`src/rtl/mem_arbiter_fsm.sv`:
```
// Shared main-memory port arbiter: sequences I-cache fills, D-cache fills and
// write-through stores, steering returned words into the owning cache arrays.
module mem_arbiter_fsm #(
    parameter int WORDS_PER_BLOCK = 8,
    parameter int ADDR_W          = 16
) (
    input  logic              clk,
    input  logic              rst,
    input  logic              i_miss,
    input  logic [ADDR_W-1:0] i_miss_addr,
    input  logic              d_miss,
    input  logic [ADDR_W-1:0] d_miss_addr,
    input  logic              d_store,
    input  logic [ADDR_W-1:0] d_store_addr,
    input  logic [ADDR_W-1:0] d_store_data,
    input  logic [ADDR_W-1:0] mem_data_out,
    input  logic              mem_data_valid,
    output logic              mem_en,
    output logic              mem_wr,
    output logic [ADDR_W-1:0] mem_addr,
    output logic [ADDR_W-1:0] mem_data_in,
    output logic [ADDR_W-1:0] fill_addr,
    output logic [ADDR_W-1:0] fill_data,
    output logic              i_data_we,
    output logic              i_tag_we,
    output logic              d_data_we,
    output logic              d_tag_we,
    output logic              store_done,
    output logic              busy
);

    localparam int CNT_W = $clog2(WORDS_PER_BLOCK);

    localparam logic [2:0] S_IDLE   = 3'd0;
    localparam logic [2:0] S_FILL_I = 3'd1;
    localparam logic [2:0] S_FILL_D = 3'd2;
    localparam logic [2:0] S_STORE  = 3'd3;
    localparam logic [2:0] S_RESUME = 3'd4;

    localparam logic [ADDR_W-1:0] BASE_MASK  = ~ADDR_W'(2 * WORDS_PER_BLOCK - 1);
    localparam logic [CNT_W:0]    ISSUE_LAST = (CNT_W + 1)'(WORDS_PER_BLOCK);
    localparam logic [CNT_W-1:0]  RECV_LAST  = CNT_W'(WORDS_PER_BLOCK - 1);

    logic [2:0]        state_r, state_nxt_s;
    logic [CNT_W:0]    issue_cnt_r, issue_cnt_nxt_s;
    logic [CNT_W-1:0]  recv_cnt_r, recv_cnt_nxt_s;
    logic [ADDR_W-1:0] base_r, base_nxt_s;

    logic              filling_s, issuing_s, storing_s, recv_s, last_s;
    logic [ADDR_W-1:0] issue_off_s, recv_off_s;

    assign filling_s   = (state_r == S_FILL_I) || (state_r == S_FILL_D);
    assign storing_s   = (state_r == S_STORE);
    assign issuing_s   = filling_s && (issue_cnt_r < ISSUE_LAST);
    // Valids are counted, not cycles, so any memory latency >= 1 works.
    assign recv_s      = filling_s && mem_data_valid;
    assign last_s      = recv_s && (recv_cnt_r == RECV_LAST);
    assign issue_off_s = {{(ADDR_W - CNT_W - 1){1'b0}}, issue_cnt_r[CNT_W-1:0], 1'b0};
    assign recv_off_s  = {{(ADDR_W - CNT_W - 1){1'b0}}, recv_cnt_r, 1'b0};

    // Next-state, grant arbitration and counter update
    always_comb begin
        state_nxt_s     = state_r;
        issue_cnt_nxt_s = issue_cnt_r;
        recv_cnt_nxt_s  = recv_cnt_r;
        base_nxt_s      = base_r;
        case (state_r)
            S_IDLE: begin
                issue_cnt_nxt_s = '0;
                recv_cnt_nxt_s  = '0;
                if (i_miss) begin
                    state_nxt_s = S_FILL_I;
                    base_nxt_s  = i_miss_addr & BASE_MASK;
                end else if (d_miss) begin
                    state_nxt_s = S_FILL_D;
                    base_nxt_s  = d_miss_addr & BASE_MASK;
                end else if (d_store) begin
                    state_nxt_s = S_STORE;
                    base_nxt_s  = d_store_addr & BASE_MASK;
                end else begin
                    state_nxt_s = S_IDLE;
                end
            end
            S_FILL_I, S_FILL_D: begin
                if (issuing_s) begin
                    issue_cnt_nxt_s = issue_cnt_r + {{CNT_W{1'b0}}, 1'b1};
                end else begin
                    issue_cnt_nxt_s = issue_cnt_r;
                end
                if (recv_s) begin
                    recv_cnt_nxt_s = recv_cnt_r + {{(CNT_W - 1){1'b0}}, 1'b1};
                end else begin
                    recv_cnt_nxt_s = recv_cnt_r;
                end
                if (last_s) begin
                    state_nxt_s = S_RESUME;
                end else begin
                    state_nxt_s = state_r;
                end
            end
            S_STORE:  state_nxt_s = S_RESUME;
            S_RESUME: state_nxt_s = S_IDLE;
            default:  state_nxt_s = S_IDLE;
        endcase
    end

    // State and counter registers; reset abandons any fill in flight
    always_ff @(posedge clk or posedge rst) begin
        if (rst) begin
            state_r     <= S_IDLE;
            issue_cnt_r <= '0;
            recv_cnt_r  <= '0;
            base_r      <= '0;
        end else begin
            state_r     <= state_nxt_s;
            issue_cnt_r <= issue_cnt_nxt_s;
            recv_cnt_r  <= recv_cnt_nxt_s;
            base_r      <= base_nxt_s;
        end
    end

    // Memory-side and cache-side output decode
    always_comb begin
        mem_en      = issuing_s || storing_s;
        mem_wr      = storing_s;
        store_done  = storing_s;
        busy        = (state_r != S_IDLE);
        if (storing_s) begin
            mem_addr    = d_store_addr;
            mem_data_in = d_store_data;
        end else if (issuing_s) begin
            mem_addr    = base_r | issue_off_s;
            mem_data_in = '0;
        end else begin
            mem_addr    = '0;
            mem_data_in = '0;
        end
        if (recv_s) begin
            fill_addr = base_r | recv_off_s;
            fill_data = mem_data_out;
        end else begin
            fill_addr = '0;
            fill_data = '0;
        end
        i_data_we = recv_s && (state_r == S_FILL_I);
        d_data_we = recv_s && (state_r == S_FILL_D);
        i_tag_we  = last_s && (state_r == S_FILL_I);
        d_tag_we  = last_s && (state_r == S_FILL_D);
    end

endmodule

```
`config.mk`:
```
export PLATFORM = asap7
export DESIGN_NAME = mem_arbiter_fsm
export DESIGN_NICKNAME = d
export VERILOG_FILES = /design/src/rtl/mem_arbiter_fsm.sv
export SDC_FILE = /design/constraint.sdc
export NUM_CORES = 1
export LEC_CHECK = 0
export BUFFER_PORTS_ARGS = -buffer_cell BUFx4_ASAP7_75t_R
export CAP_MARGIN = 15
export CORE_MARGIN = 2.5
export CORE_UTILIZATION = 42
export CORNER = WC
export DETAILED_ROUTE_END_ITERATION = 8
export HOLD_SLACK_MARGIN = 15.0
export PLACE_DENSITY = 0.8
export SKIP_CTS_REPAIR_TIMING = 1
export SLEW_MARGIN = 20
export SYNTH_ARGS = -nofsm -noshare
export SYNTH_HDL_FRONTEND = slang
export SYNTH_SLANG_ARGS = --single-unit
```
`constraint.sdc`:
```
# times in ps, capacitances in fF
create_clock -name clk -period 350 [get_ports clk]
set_input_delay 70 -clock clk [delete_from_list [all_inputs] [get_ports clk]]
set_output_delay 70 -clock clk [all_outputs]
set_load 0.5 [all_outputs]
```
## Word-level counts from Yosys, hierarchy flattened

Cells that the tools add are included.

| cells by class | value |
|---|---|
| $add $sub $neg | 2 |
| order comparisons | 1 |
| equality and inequality tests | 7 |
| mux-type cells | 17 |
| bitwise logic cells | 2 |
| reductions and logical operators | 17 |

Operators with widths:

| operator | number |
|---|---|
| 2-to-1 mux 16 bit | 8 |
| bitwise OR 16 x 4 -> 16 bit | 2 |
| one-hot mux 3 bit (3 select lines) | 1 |
| one-hot mux 4 bit (2 select lines) | 1 |
| logical AND 1 bit | 7 |
| equality test 3 x 2 -> 1 bit (second input constant) | 2 |
| 2-to-1 mux 2 bit | 3 |
| 2-to-1 mux 3 bit | 2 |
| != test 2 bit (second input constant) | 3 |
| one-hot mux 3 bit (2 select lines) | 1 |
| AND reduction 2 bit | 3 |
| nonzero test 3 bit | 2 |
| adder 4 x 1 -> 4 bit (second input constant) | 1 |
| < comparator 4 bit (second input constant) | 1 |
| 2-to-1 mux 4 bit | 1 |
| adder 3 x 1 -> 3 bit (second input constant) | 1 |
| equality test 3 x 1 -> 1 bit (second input constant) | 1 |
| equality test 3 bit (second input constant) | 1 |
| logical NOT 3 bit | 1 |
| logical OR 1 bit | 2 |
| nonzero test 2 bit | 1 |
| OR reduction 2 bit | 1 |

| storage, ports and cells | value |
|---|---|
| bits in registers | 26 |
| input port bits | 86 |

## Logic depth before layout (Yosys ltp)

Gate-level depths: netlist of the first run.

| logic depth | value |
|---|---|
| depth after elaboration | 6 |
| depth in mapped cells | 6 |
| mapped depth without buffers | 4 |

## Worst setup path before layout of the first run

OpenSTA, ideal clock, no wires.

| timing | value |
|---|---|
| path type | register -> output |
| start | register state_r[0] |
| end | output port mem_addr[10] |
| arrival time | 321.9 ps |
| slack | -41.9 ps |
| stages on the path, launching flop included | 7 |
| path buffers | 3 |
| cell sequence | DFFASRHQNx1 > BUFx6f > XOR2x2 > AND2x4 > BUFx6f > AO32x1 > BUFx3 |

| on the way | value |
|---|---|
| longest elaborated chain between the ends | 5 |
| elaborated cells on any way between the ends | 7 |
| classes of those cells | eq/ne (3); mux (2); reduce/logical (2) |

RTL lines:

| what | line | text |
|---|---|---|
| from (decl) | 44 | `logic [2:0] state_r, state_nxt_s;` |
| from (signal assigned) | 115 | `state_r <= state_nxt_s;` |
| equality test 3 x 1 -> 1 bit / equality test 3 x 2 -> 1 bit (equally long branches) | 52 | `assign filling_s = (state_r == S_FILL_I) \|\| (state_r == S_FILL_D);` |
| logical OR 1 bit | 52 |  |
| logical AND 1 bit | 54 | `assign issuing_s = filling_s && (issue_cnt_r < ISSUE_LAST);` |
| 2-to-1 mux 16 bit | 131 | `end else if (issuing_s) begin` |
| 2-to-1 mux 16 bit * | 128 | `if (storing_s) begin` |
| to (decl) | 20 | `output logic [ADDR_W-1:0] mem_addr,` |

Every way passes the cells marked *; elsewhere a longest branch is shown, timed or not.

## Worst setup path after layout of the first run

| timing | value |
|---|---|
| start | register state_r[1] |
| end | output port mem_addr[15] |

Same word-level chain as after synthesis.

==> results of run 1 <==
[worst max-delay path: stages, from the launching register on]
cell	delay [ps]
DFFASRHQNx1	109
BUFx3	39
XOR2x2	48
AND2x6	46
AO32x1	58
BUFx4f	31
[layout by cell type, fill, tap and decap left out, types with 2 or more instances in the layout]
| cell | synthesis | layout |
|---|---|---|
| AND4x1 | 7 | 7 |
| INVx3 | 1 | 2 |
| OA211x2 | 3 | 3 |
| BUFx4 | 0 | 130 |
| NAND2x1 | 2 | 2 |
| BUFx2 | 27 | 21 |
| OAI21x1 | 2 | 2 |
| AO21x1 | 7 | 7 |
| AND3x1 | 49 | 49 |
| BUFx6f | 4 | 11 |
| AND2x2 | 20 | 19 |
| OA21x2 | 13 | 13 |
| BUFx3 | 12 | 12 |
| OR2x2 | 14 | 14 |
| AO31x2 | 12 | 12 |
| AND5x1 | 2 | 2 |
| AOI211x1 | 2 | 2 |
| NOR2x1 | 2 | 2 |
| AO211x2 | 13 | 13 |
| DFFASRHQNx1 | 22 | 22 |
| AO32x1 | 16 | 16 |
| NOR3x1 | 2 | 2 |
| INVx1 | 24 | 23 |
| TIEHIx1 | 1 | 22 |
| BUFx4f | 1 | 18 |
| AND2x6 | 0 | 2 |
| OR3x1 | 3 | 3 |
[metal layers]
layer	wire length, um	vias up	track usage	part of all wire
M7	0	-	0	0
M6	0	0	0	0
M5	120	0	0.0410	0.098
M4	168	88	0.0433	0.14
M3	542	277	0.127	0.44
M2	399	1675	0.136	0.32
M1	-	1263	-	-
[cell type report]
| class | count | share of cell area |
|---|---|---|
| repair buffers | 190 | 0.366 |
| clock buffers | 3 | 0.00412 |
| flip-flops and latches | 22 | 0.157 |
| clock inverters | 1 | 0.00137 |
| multi-input cells | 176 | 0.395 |
| inverters | 25 | 0.0225 |
| tie cells | 23 | 0.0189 |
| well taps | 64 | 0.0351 |
[state kept, by name, indices dropped and copies added, names as in the netlist]
signal,count
recv_cnt_r,3
base_r,12
state_r,3
issue_cnt_r,4
[stage by stage]
| stage | util | TNS, ps |
|---|---|---|
| final | 0.686 | -9173 |
| after global routing | 0.686 | -10569 |
| after CTS | 0.661 | -9340 |
| after detailed placement | 0.657 | -2400 |
| after global placement | 0.657 | -1919 |
| after floorplan | - | -679 |
[cells by family (layout without fill, tap and decap cells)]
logic type | Yosys count | in the layout | share of synthesized area
xor+xnor | 2 | 2 | 0.00941
compound gates | 69 | 69 | 0.314
buf+inv | 69 | 219 | 0.142
simple gates | 105 | 105 | 0.287
flops | 22 | 22 | 0.245
other cells | 2 | 23 | 0.00257
[power by group through the flow]
stage / Clock [mW] / Sequential (mW) / Combinational [mW]
2_1_floorplan: 0 / 0.108 / 0.369
4_1_cts: 0.0268 / 0.110 / 0.487
6_report: 0.0264 / 0.110 / 0.529
5_1_grt: 0.0284 / 0.111 / 0.552
3_3_place_gp: 0 / 0.112 / 0.480
3_5_place_dp: 0 / 0.112 / 0.487
[final timing paths]
path,startpoint,cells after the start,to,slack [ps]
max,state_r[1],5,mem_addr[15],-126
min,rst,2,base_r[4],19
max reg2reg,state_r[0],8,base_r[5],-62
min reg2reg,base_r[13],3,base_r[13],118
max in group asynchronous,rst,3,recv_cnt_r[0],225
min in group clk,mem_data_valid,3,state_r[1],44
==> results, run 1 <==
- Routability-driven placement finished with a final weighted congestion of 0.551.
- Ranked by instance count, the synthesized netlist is headed by AND3x1 (49), BUFx2 (27), INVx1 (24).
- The static leakage power is 755 nW.
- Buffers inserted during clock tree synthesis total 3.
- The count of endpoints failing setup in the final report is 91.
- The combined flip-flop and latch cell area is 8.34 sq um.
- Across the routed clock network, the largest skew measured is 7.94 ps.
- The count of nets left with antenna violations after detail routing is 0.
- The worst setup path is of the reg2out kind.
- The max-cap violation count is 0.
- Yosys attributes the largest share of cell area to DFFASRHQNx1 (24%), AND3x1 (13%), AO211x2 (8.9%).
- The worst-case setup margin in the final layout is -126 ps.
- Among all flip-flop cells after synthesis, the most frequent one is DFFASRHQNx1.
- At the later pin of the worst-skew pair, clock insertion delay measures 73 ps.
- The maximum fanout count along the critical path is 17.
- After detailed routing, the average wire length per cell comes to 2.44 um.
- The number of inserted diodes is 0.
- Setup repair after global routing could not meet its margin everywhere.
- The final-report max-slew violation count was 0.
- For this run, asynchronously set or reset flops after synthesis account for 1.00.
- In this run the power spent charging and discharging nets is 256 uW.
- In the finished design, the share of the clock period the worst path needs comes to 1.36.
- Entering global routing, the biggest net connects 27 pins.
- The DRC violation total after the first TritonRoute iteration is 85.
- The area growth from synthesis to layout is 55.7%.
- The maximum buffer depth of the clock tree is 2.
- The tree built by TritonCTS fans out to 22 sinks.
- The die boundary height is 14.0 um.
- The number of global-route vias before repair is 3,047.
- Static timing analysis puts the maximum clock frequency at 2.10 GHz.
- The final count of hold timing violations is 0.
- The placeable core region is 77.4 sq um.
- The data required time of the critical path is 280 ps.
- The flip-flop and latch count after synthesis is 22.
- The initial standard-cell utilization of the core is 0.440.
- At the end of the flow, the number of nets in the layout was 527.
- The power per cell area is 12,500 mW/mm^2.
- The type of origin of the critical path is a flip-flop.
- For this run, the number of Yosys warnings is 1.
- The via count is 3,303.
- In the global route stage, overall resource usage came out at 0.0704.
- Once placement finished, the instance area stood at 50.9 sq um.
- The path class of the tightest hold or removal check is in2async.
- Of the total power, the share spent switching nets is 0.385.
- For this run, the number of standard cells in the final layout without fillers is 504.
- Among all cell types in the netlist, the one instantiated most often is AND3x1.
- Dividing the synthesized area by the synthesized cell count gives 0.127 sq um.
- In this run the count of I/O pins placed on the die edge is 158.
- After synthesis the cells add up to 34.1 sq um.
- The register clock-pin slew on the reported worst setup and hold paths is 62 ps.
- Using the TritonRoute via totals, the vias-per-cell ratio works out to 6.55.
- Of all cell types, the one taking the most synthesized area is DFFASRHQNx1.
- The final layout contains routed wiring with a total length of 1.23 mm.
- The area of the die is 196 sq um.
- The tree is rooted in a BUFx2.
- The final design area excluding fillers is 53.1 sq um.
- The count of buffers added on input and output ports is 148.
- The run finished, with violations left.
- The routed design could run at a clock period as short as 476 ps.
- For the pin with the worst max-slew slack, the measured transition is 132 ps.
- The total power of the final layout is 665 uW.
- The initialized floorplan defines 32 standard-cell rows.
- The sequential share of power is 0.165.
- The total overflow reported by the global router is 0.
- The internal portion of total power is 408 uW.
- The portion of total power attributed to combinational logic is 0.795.
- The number of levels the H-tree was split into is 1.
- Timing analysis after detailed placement gives a worst setup slack of -45.1 ps.
- The part of the power in the clock network is 0.040.
- The horizontal die dimension is 14.0 um.
- The worst voltage drop across the vdd grid is 4.51 mV.
- In the synthesized netlist, the number of instances is 269.
- The worst setup path is captured at a primary output.
- The data arrival time at the worst-slack endpoint is 406 ps.
- Once placement completed, the tool counted placed cells totaling 487.
- The worst hold margin is 18.7 ps.
- The synthesized netlist contains 33 unique library cells.
- TritonCTS built the clock tree.
- Of the cells placed in the final design, the portion with a size suffix greater than 1 is 0.627.
- Summed over all nets, the half-perimeter wirelength after detailed placement is 1.03 mm.
- Fill cells in the final layout number 402.
- The first TritonRoute pass finished after 4 iterations.
- In the final layout, the multi-input gates occupy 21.0 sq um.
- The final reports fail on setup timing.
- The worst pin sits at a relative slew slack of 0.588.
- Of the synthesized area, sequential elements account for 0.245.
- Of the post-synthesis cell area, the dominant cell type holds 0.245.
- The wire length of the first global-routing pass is 1.76 mm.
- The residual DRC count is 0.
Power figures use the tool's default switching activity.
==> run 2: changes to the inputs <==
Settings changed: REMOVE_ABC_BUFFERS from default to 1, SETUP_SLACK_MARGIN from default to 20.0.
==> run 2 against run 1 <==
The flow still finishes with violations (setup timing). Die area did not move. Total power fell by 2.7%. Wire length fell by 4.6%. Critical path depth fell by 1. Largest power group unchanged.
==> results, run 2 (synthesis results as in run 1) <==
- The number of flip-flops under the largest register name is 12.
- In this run the worst hold path is classified as in2reg.
- The number of levels the H-tree was split into is 1.
- In this run the deepest clock path goes through 2 buffers.
- In this run the count of I/O pins placed on the die edge is 158.
- The number of global-route vias before repair is 3,095.
- The worst pin sits at a relative slew slack of 0.526.
- The count of nets left with antenna violations after detail routing is 0.
- The number of cells on the worst reg-to-reg path is 6.
- After the first detailed-routing iteration, the DRC count stood at 31.
- The beginning of the worst hold path is mem_data_valid.
- The sort of element at the end of the critical path is a primary output.
- The total overflow reported by the global router is 0.
- For this configuration, the core starts out at a cell density of 0.440.
- The worst clock skew is 7.05 ps.
- The horizontal die dimension is 14.0 um.
- The worst register-to-register path begins at state_r[1].
- Once routing completed, OpenROAD measured the worst setup slack at -112 ps.
- In the final layout, the share of cells above drive strength 1 is 0.624.
- Setup repair after global routing could not meet its margin everywhere.
- The final count of hold timing violations was 0.
- The final-report max-slew violation count is 0.
- Data on the critical path is required at its endpoint by 280 ps.
- The count of endpoints failing setup in the final report is 86.
- The commonest non-fill, non-tap cell in the layout is BUFx4.
- In this run the tool buffered the top-level ports with 148 buffer cells.
- The checks that failed: setup timing.
- The number of inserted diodes is 0.
- The largest registers in the layout are base_r: 12 flops, issue_cnt_r: 4 flops.
- The floorplan step defined a die boundary enclosing 196 sq um.
- For this design the ratio of total power to cell area is 12,300 mW/mm^2.
- The origin of the worst setup path is state_r[1].
- The clock tree from TritonCTS is built.
- The first global-routing pass estimated 1.68 mm of wire.
- The internal reg-to-reg setup slack is -21 ps.
- The upper clock frequency limit is 2.17 GHz.
- In the final design database the tool counted 521 nets.
- The sum of routed wire length over all layers is 1.17 mm.
- In the finished design, the share of the clock period the worst path needs comes to 1.32.
- The placeable core region is 77.4 sq um.
- After floorplanning, the core was divided into 32 placement rows.
- Entering global routing, the biggest net connects 30 pins.
- The max-cap violation count is 0.
- Before antenna repair, the detailed router went through 4 iterations.
- After layout, the design draws a total of 647 uW.
- Summed over all cells, the static leakage comes to 742 nW.
- In the layout the commonest cells are BUFx4 (135), AND3x1 (49), INVx1 (22), DFFASRHQNx1 (22), TIEHIx1 (22).
- The run finished, with violations left.
- The number of placed instances, taps included, is 493.
- The number of clock sinks seen by CTS is 22.
- The timing endpoint of the critical path is mem_addr[6].
- The maximum fanout count along the critical path is 17.
- After the flow finishes, the layout carries non-filler instances totaling 498.
- The routed layout has 3,234 vias.
- The worst voltage drop across the vdd grid is 4.95 mV.
- The overall track demand over capacity in global routing is 0.0678.
- The residual DRC count is 0.
- Dividing the detail-routed via count by the number of cells gives 6.49.
- STA classifies the critical path startpoint as a flip-flop.
- More flip-flops sit in one register than any other, and that register is base_r.
- The detail-routed net length per standard cell is 2.36 um.
- The core utilization of the finished layout is 0.677.
- The area added between synthesis and finish is 53.8%.
- The number of buffers added by the clock tree synthesis step is 3.
- The routed design could run at a clock period as short as 462 ps.
- The register clock-pin slew on the reported worst setup and hold paths is 62 ps.
- The startpoint-to-endpoint class of the critical path is reg2out.
- At the later pin of the worst-skew pair, clock insertion delay measures 72 ps.
- The routability congestion estimate from global placement is 0.533.
- The die boundary height is 14.0 um.
- The worst reg2reg path endpoint is recv_cnt_r[0].
- Once detailed placement completed, the half-perimeter wirelength came to 1.01 mm.
- At the pin with the least slew margin, the transition time is 152 ps.
- The buffer cell driving the clock tree root is BUFx2.
- The data arrival time at the worst-slack endpoint is 392 ps.
run 2: how the worst min path moves through the flow:
stage	endpoint	slack (ps)	depth (start not counted)
after floorplan	state_r[1]	92	2
after global placement	issue_cnt_r[0]	118	2
after detailed placement	base_r[4]	120	3
after CTS	state_r[1]	43	3
after global routing	state_r[1]	42	3
final	state_r[1]	43	3
run 2: where the power goes:
group          switching (mW)  internal [mW]  total [mW]
sequential             0.0136         0.0940       0.108
clock                  0.0188        0.00799      0.0268
combinational           0.214          0.297       0.512
run 2: per-layer routing:
metal | share of wire | global-route usage | vias to the layer above | wire length (um)
M7 | 0 | 0 | - | 0
M6 | 0 | 0 | 0 | 0
M5 | 0.12 | 0.0503 | 2 | 141
M4 | 0.20 | 0.0633 | 78 | 236
M3 | 0.38 | 0.112 | 262 | 446
M2 | 0.30 | 0.115 | 1641 | 349
M1 | - | - | 1251 | -
run 2: stage by stage:
step / hold WS (ps) / setup slack, ps / instance area (sq um) / setup TNS [ps]
6_report: 42.9 / -112 / 52.4 / -7243
5_1_grt: 42.3 / -125 / 52.4 / -8327
4_1_cts: 42.7 / -126 / 51.7 / -8127
3_5_place_dp: 120 / -32.0 / 51.4 / -1330
3_3_place_gp: 118 / -28.1 / 51.4 / -1136
2_1_floorplan: 92.4 / -165 / 31.3 / -7592
run 2: cell type report:
type / instances / area [sq um]
Fill cell: 412 / 25.0
Multi-Input combinational cell: 176 / 20.9
Timing Repair Buffer: 184 / 18.8
Sequential cell: 22 / 8.34
Tap cell: 64 / 1.87
Inverter: 25 / 1.21
Tie cell: 23 / 1.01
Clock buffer: 3 / 0.219
Clock inverter: 1 / 0.0729
run 2: worst max-delay path, cell delays in order, from the launching register on:
cell	delay, ps
DFFASRHQNx1	115
XOR2x2	60
AND2x4	45
AO32x1	54
BUFx4	41
==> run 3: changes to the inputs <==
Settings changed: TNS_END_PERCENT from default to 10.
Clock period 350 ps to 380 ps, I/O delays scaled along.
==> run 3 against run 2 <==
The run still ends with setup timing unresolved. Register-to-register slack gained 34 ps. Critical path depth grew 2. Clock skew grew 0.97 ps. Global-route usage grew 0.051 points. Via count shrank 1.3%. Clock power shrank 17%. Cell area shrank 1.2%. Die area is the same. Total power shrank 8.0%. Sequential share of layout area grew 0.19 points. Non-clock buffer count shrank 10. Flip-flop and latch count is the same. Critical path type unchanged. Largest power group unchanged.
==> results, run 3 (synthesis results as in run 1) <==
- Of the total power, combinational logic draws 0.793.
- The largest registers in the layout are base_r: 12 flops, issue_cnt_r: 4 flops.
- Setup repair after global routing could not meet its margin everywhere.
- The worst-case setup margin in the final layout is -84.4 ps.
- By startpoint and endpoint, the worst setup path is classified as reg2out.
- In this run the number of H-tree levels came out at 1.
- For the pin with the worst max-slew slack, the measured transition is 152 ps.
- Wires add up to 1.19 mm.
- The final count of hold timing violations is 0.
- The I/O pin count is 158.
- The routability congestion estimate from global placement is 0.539.
- OpenSTA, run right after detailed placement, puts the worst setup slack at -16.8 ps.
- The share of the cycle needed by the critical path after routing is 1.22.
- The data arrival time at the worst-slack endpoint is 388 ps.
- The upper clock frequency limit is 2.15 GHz.
- For this block, the via count after detailed routing is 3,193.
- The M3 usage in global routing is 0.116.
- The power per cell area is 11,500 mW/mm^2.
- The M2 capacity usage during global routing is 0.116.
- The internal power of the cells totals 364 uW.
- The number of inserted diodes is 0.
- The horizontal die dimension is 14.0 um.
- The initial utilization of the core area, before any placement, comes to 0.440.
- In this design, the stage delay of the slowest critical-path cell is 109 ps.
- The layer flagged by global routing as most heavily used is M2.
- The number of buffers and inverters on the critical path is 3.
- The number of rows in the core area is 32.
- The number of fill cells is 403.
- The floorplan step defined a die boundary enclosing 196 sq um.
- The tool flagged a number of max-cap violations equal to 0.
- The number of buffers added by the clock tree synthesis step is 3.
- Summed over all cells, the static leakage comes to 727 nW.
- The count of buffers added on input and output ports is 148.
- The checks that failed: setup timing.
- The DRC violation total after the first TritonRoute iteration is 80.
- Traced cell by cell, the critical path runs through BUFx3, BUFx6f, NOR2x2, AND2x6, AO32x1, BUFx4f.
- The global-route track usage on M4 is 0.0629.
- Relative to the synthesized area, the layout overhead comes to 52.0%.
- Of the cells placed in the final design, the portion with a size suffix greater than 1 is 0.616.
- The library cells used most frequently in the layout, excluding fill and tap cells, are BUFx4 (131), AND3x1 (49), INVx1 (23), DFFASRHQNx1 (22), TIEHIx1 (22).
- The final-report max-slew violation count was 0.
- At the end of the flow, the number of nets in the layout was 512.
- Of all nets on the critical path, the largest fanout is 9.
- The sequential share of power is 0.170.
- The part of the power in the clock network is 0.038.
- The clock net in this run drives a total of 22 sinks.
- The placeable core region is 77.4 sq um.
- The flow ran to the end, but the final reports show violations.
- TritonCTS built the clock tree.
- In the routed layout, each cell is associated on average with a via count of 6.54.
- The design draws 595 uW.
- The clock arrives with 8.02 ps of skew.
- The maximum buffer depth of the clock tree is 2.
- The register ranked first by flip-flop count is base_r.
- The register with the most flip-flops in the layout has 12 of them.
- The commonest non-fill, non-tap cell in the layout is BUFx4.
- The tree is rooted in a BUFx2.
- The clock insertion delay at the later pin of the skew report is 71 ps.
- The minimum period implied by the final worst setup slack is 464 ps.
- The overall track demand over capacity in global routing is 0.0683.
- The total overflow reported by the global router is 0.
- The count of endpoints failing setup in the final report is 71.
- The number of global-route vias before repair was 3,070.
- The die boundary height is 14.0 um.
- Summed over all nets, the switching power comes to 231 uW.
- The sum of net half-perimeters after detailed placement is 996 um.
- The type of origin of the critical path is a flip-flop.
- The final total negative setup slack is -5632 ps.
- The worst hold path belongs to the class in2reg.
- The register clock-pin slew on the reported worst setup and hold paths is 60 ps.
- In this run the tightest slew margin relative to its limit is 0.525.
- The switching share of power is 0.388.
- The worst setup path is captured at a primary output.
- The slowest stage of the critical path belongs to the cell DFFASRHQNx1.
- The wire length of the first global-routing pass is 1.71 mm.
- The detail-routed net length per standard cell is 2.45 um.
- Grouping stages by cell kind, the critical path spends the most delay in flip-flops.
- STA puts the critical path data required time at 304 ps.
- Once detail routing completed, the nets flagged for antenna violations numbered 0.
- The worst-case IR drop observed on VDD is 3.21 mV.
- After detailed routing, the number of remaining DRC violations is 0.
- The pre-antenna-repair detailed-routing pass consisted of 4 iterations.
- The largest net degree at the start of global routing is 33.
run 3: power groups by stage:
stage                     Clock (mW)  Combinational (mW)  Sequential (mW)
final                         0.0223               0.472            0.101
after global routing          0.0239               0.493            0.103
after CTS                     0.0220               0.442            0.101
after detailed placement           0               0.441            0.103
after global placement             0               0.435            0.102
after floorplan                    0               0.238            0.112
run 3: path summary, 6_finish.rpt:
kind,start,endpoint,slack [ps],cells after the start
worst max-delay path,state_r[0],mem_addr[10],-84,6
worst min-delay path,mem_data_valid,state_r[1],52,3
worst max register to register,state_r[1],base_r[9],14,7
worst min register to register,issue_cnt_r[0],issue_cnt_r[0],102,1
max in group asynchronous,rst,base_r[9],271,3
min in group asynchronous,rst,recv_cnt_r[0],67,3
run 3: metal layers:
layer / up-vias / wire, um
M4: 76 / 254
M1: 1233 / -
M7: - / 0
M6: 0 / 0
M5: 0 / 134
M3: 269 / 467
M2: 1615 / 338
run 3: cell type report:
| cell class | count | area [sq um] | area share |
|---|---|---|---|
| clock buffer | 3 | 0.219 | 0.00422 |
| inverter | 25 | 1.18 | 0.0228 |
| multi-input combinational | 177 | 21.2 | 0.408 |
| sequential | 22 | 8.34 | 0.161 |
| tap | 64 | 1.87 | 0.0360 |
| tie | 23 | 1.01 | 0.0194 |
| timing repair buffer | 174 | 18.1 | 0.349 |
run 3: worst register-to-register path, stage by stage, from the launching register on:
cell,delay [ps]
DFFASRHQNx1,110
BUFx3,42
BUFx6f,27
AND3x4,45
INVx6,23
NOR2x2,25
BUFx6f,35
AO31x2,33
run 3: through the flow:
stage | hold slack [ps] | utilization | instance area, sq um | instances
final | 51.7 | 0.669 | 51.8 | 488
after floorplan | 94.2 | - | 31.3 | 246
after global routing | 51.7 | 0.669 | 51.8 | 488
after detailed placement | 102 | 0.650 | 50.4 | 482
after CTS | 52.6 | 0.653 | 50.6 | 485
after global placement | 99.8 | 0.650 | 50.4 | 482
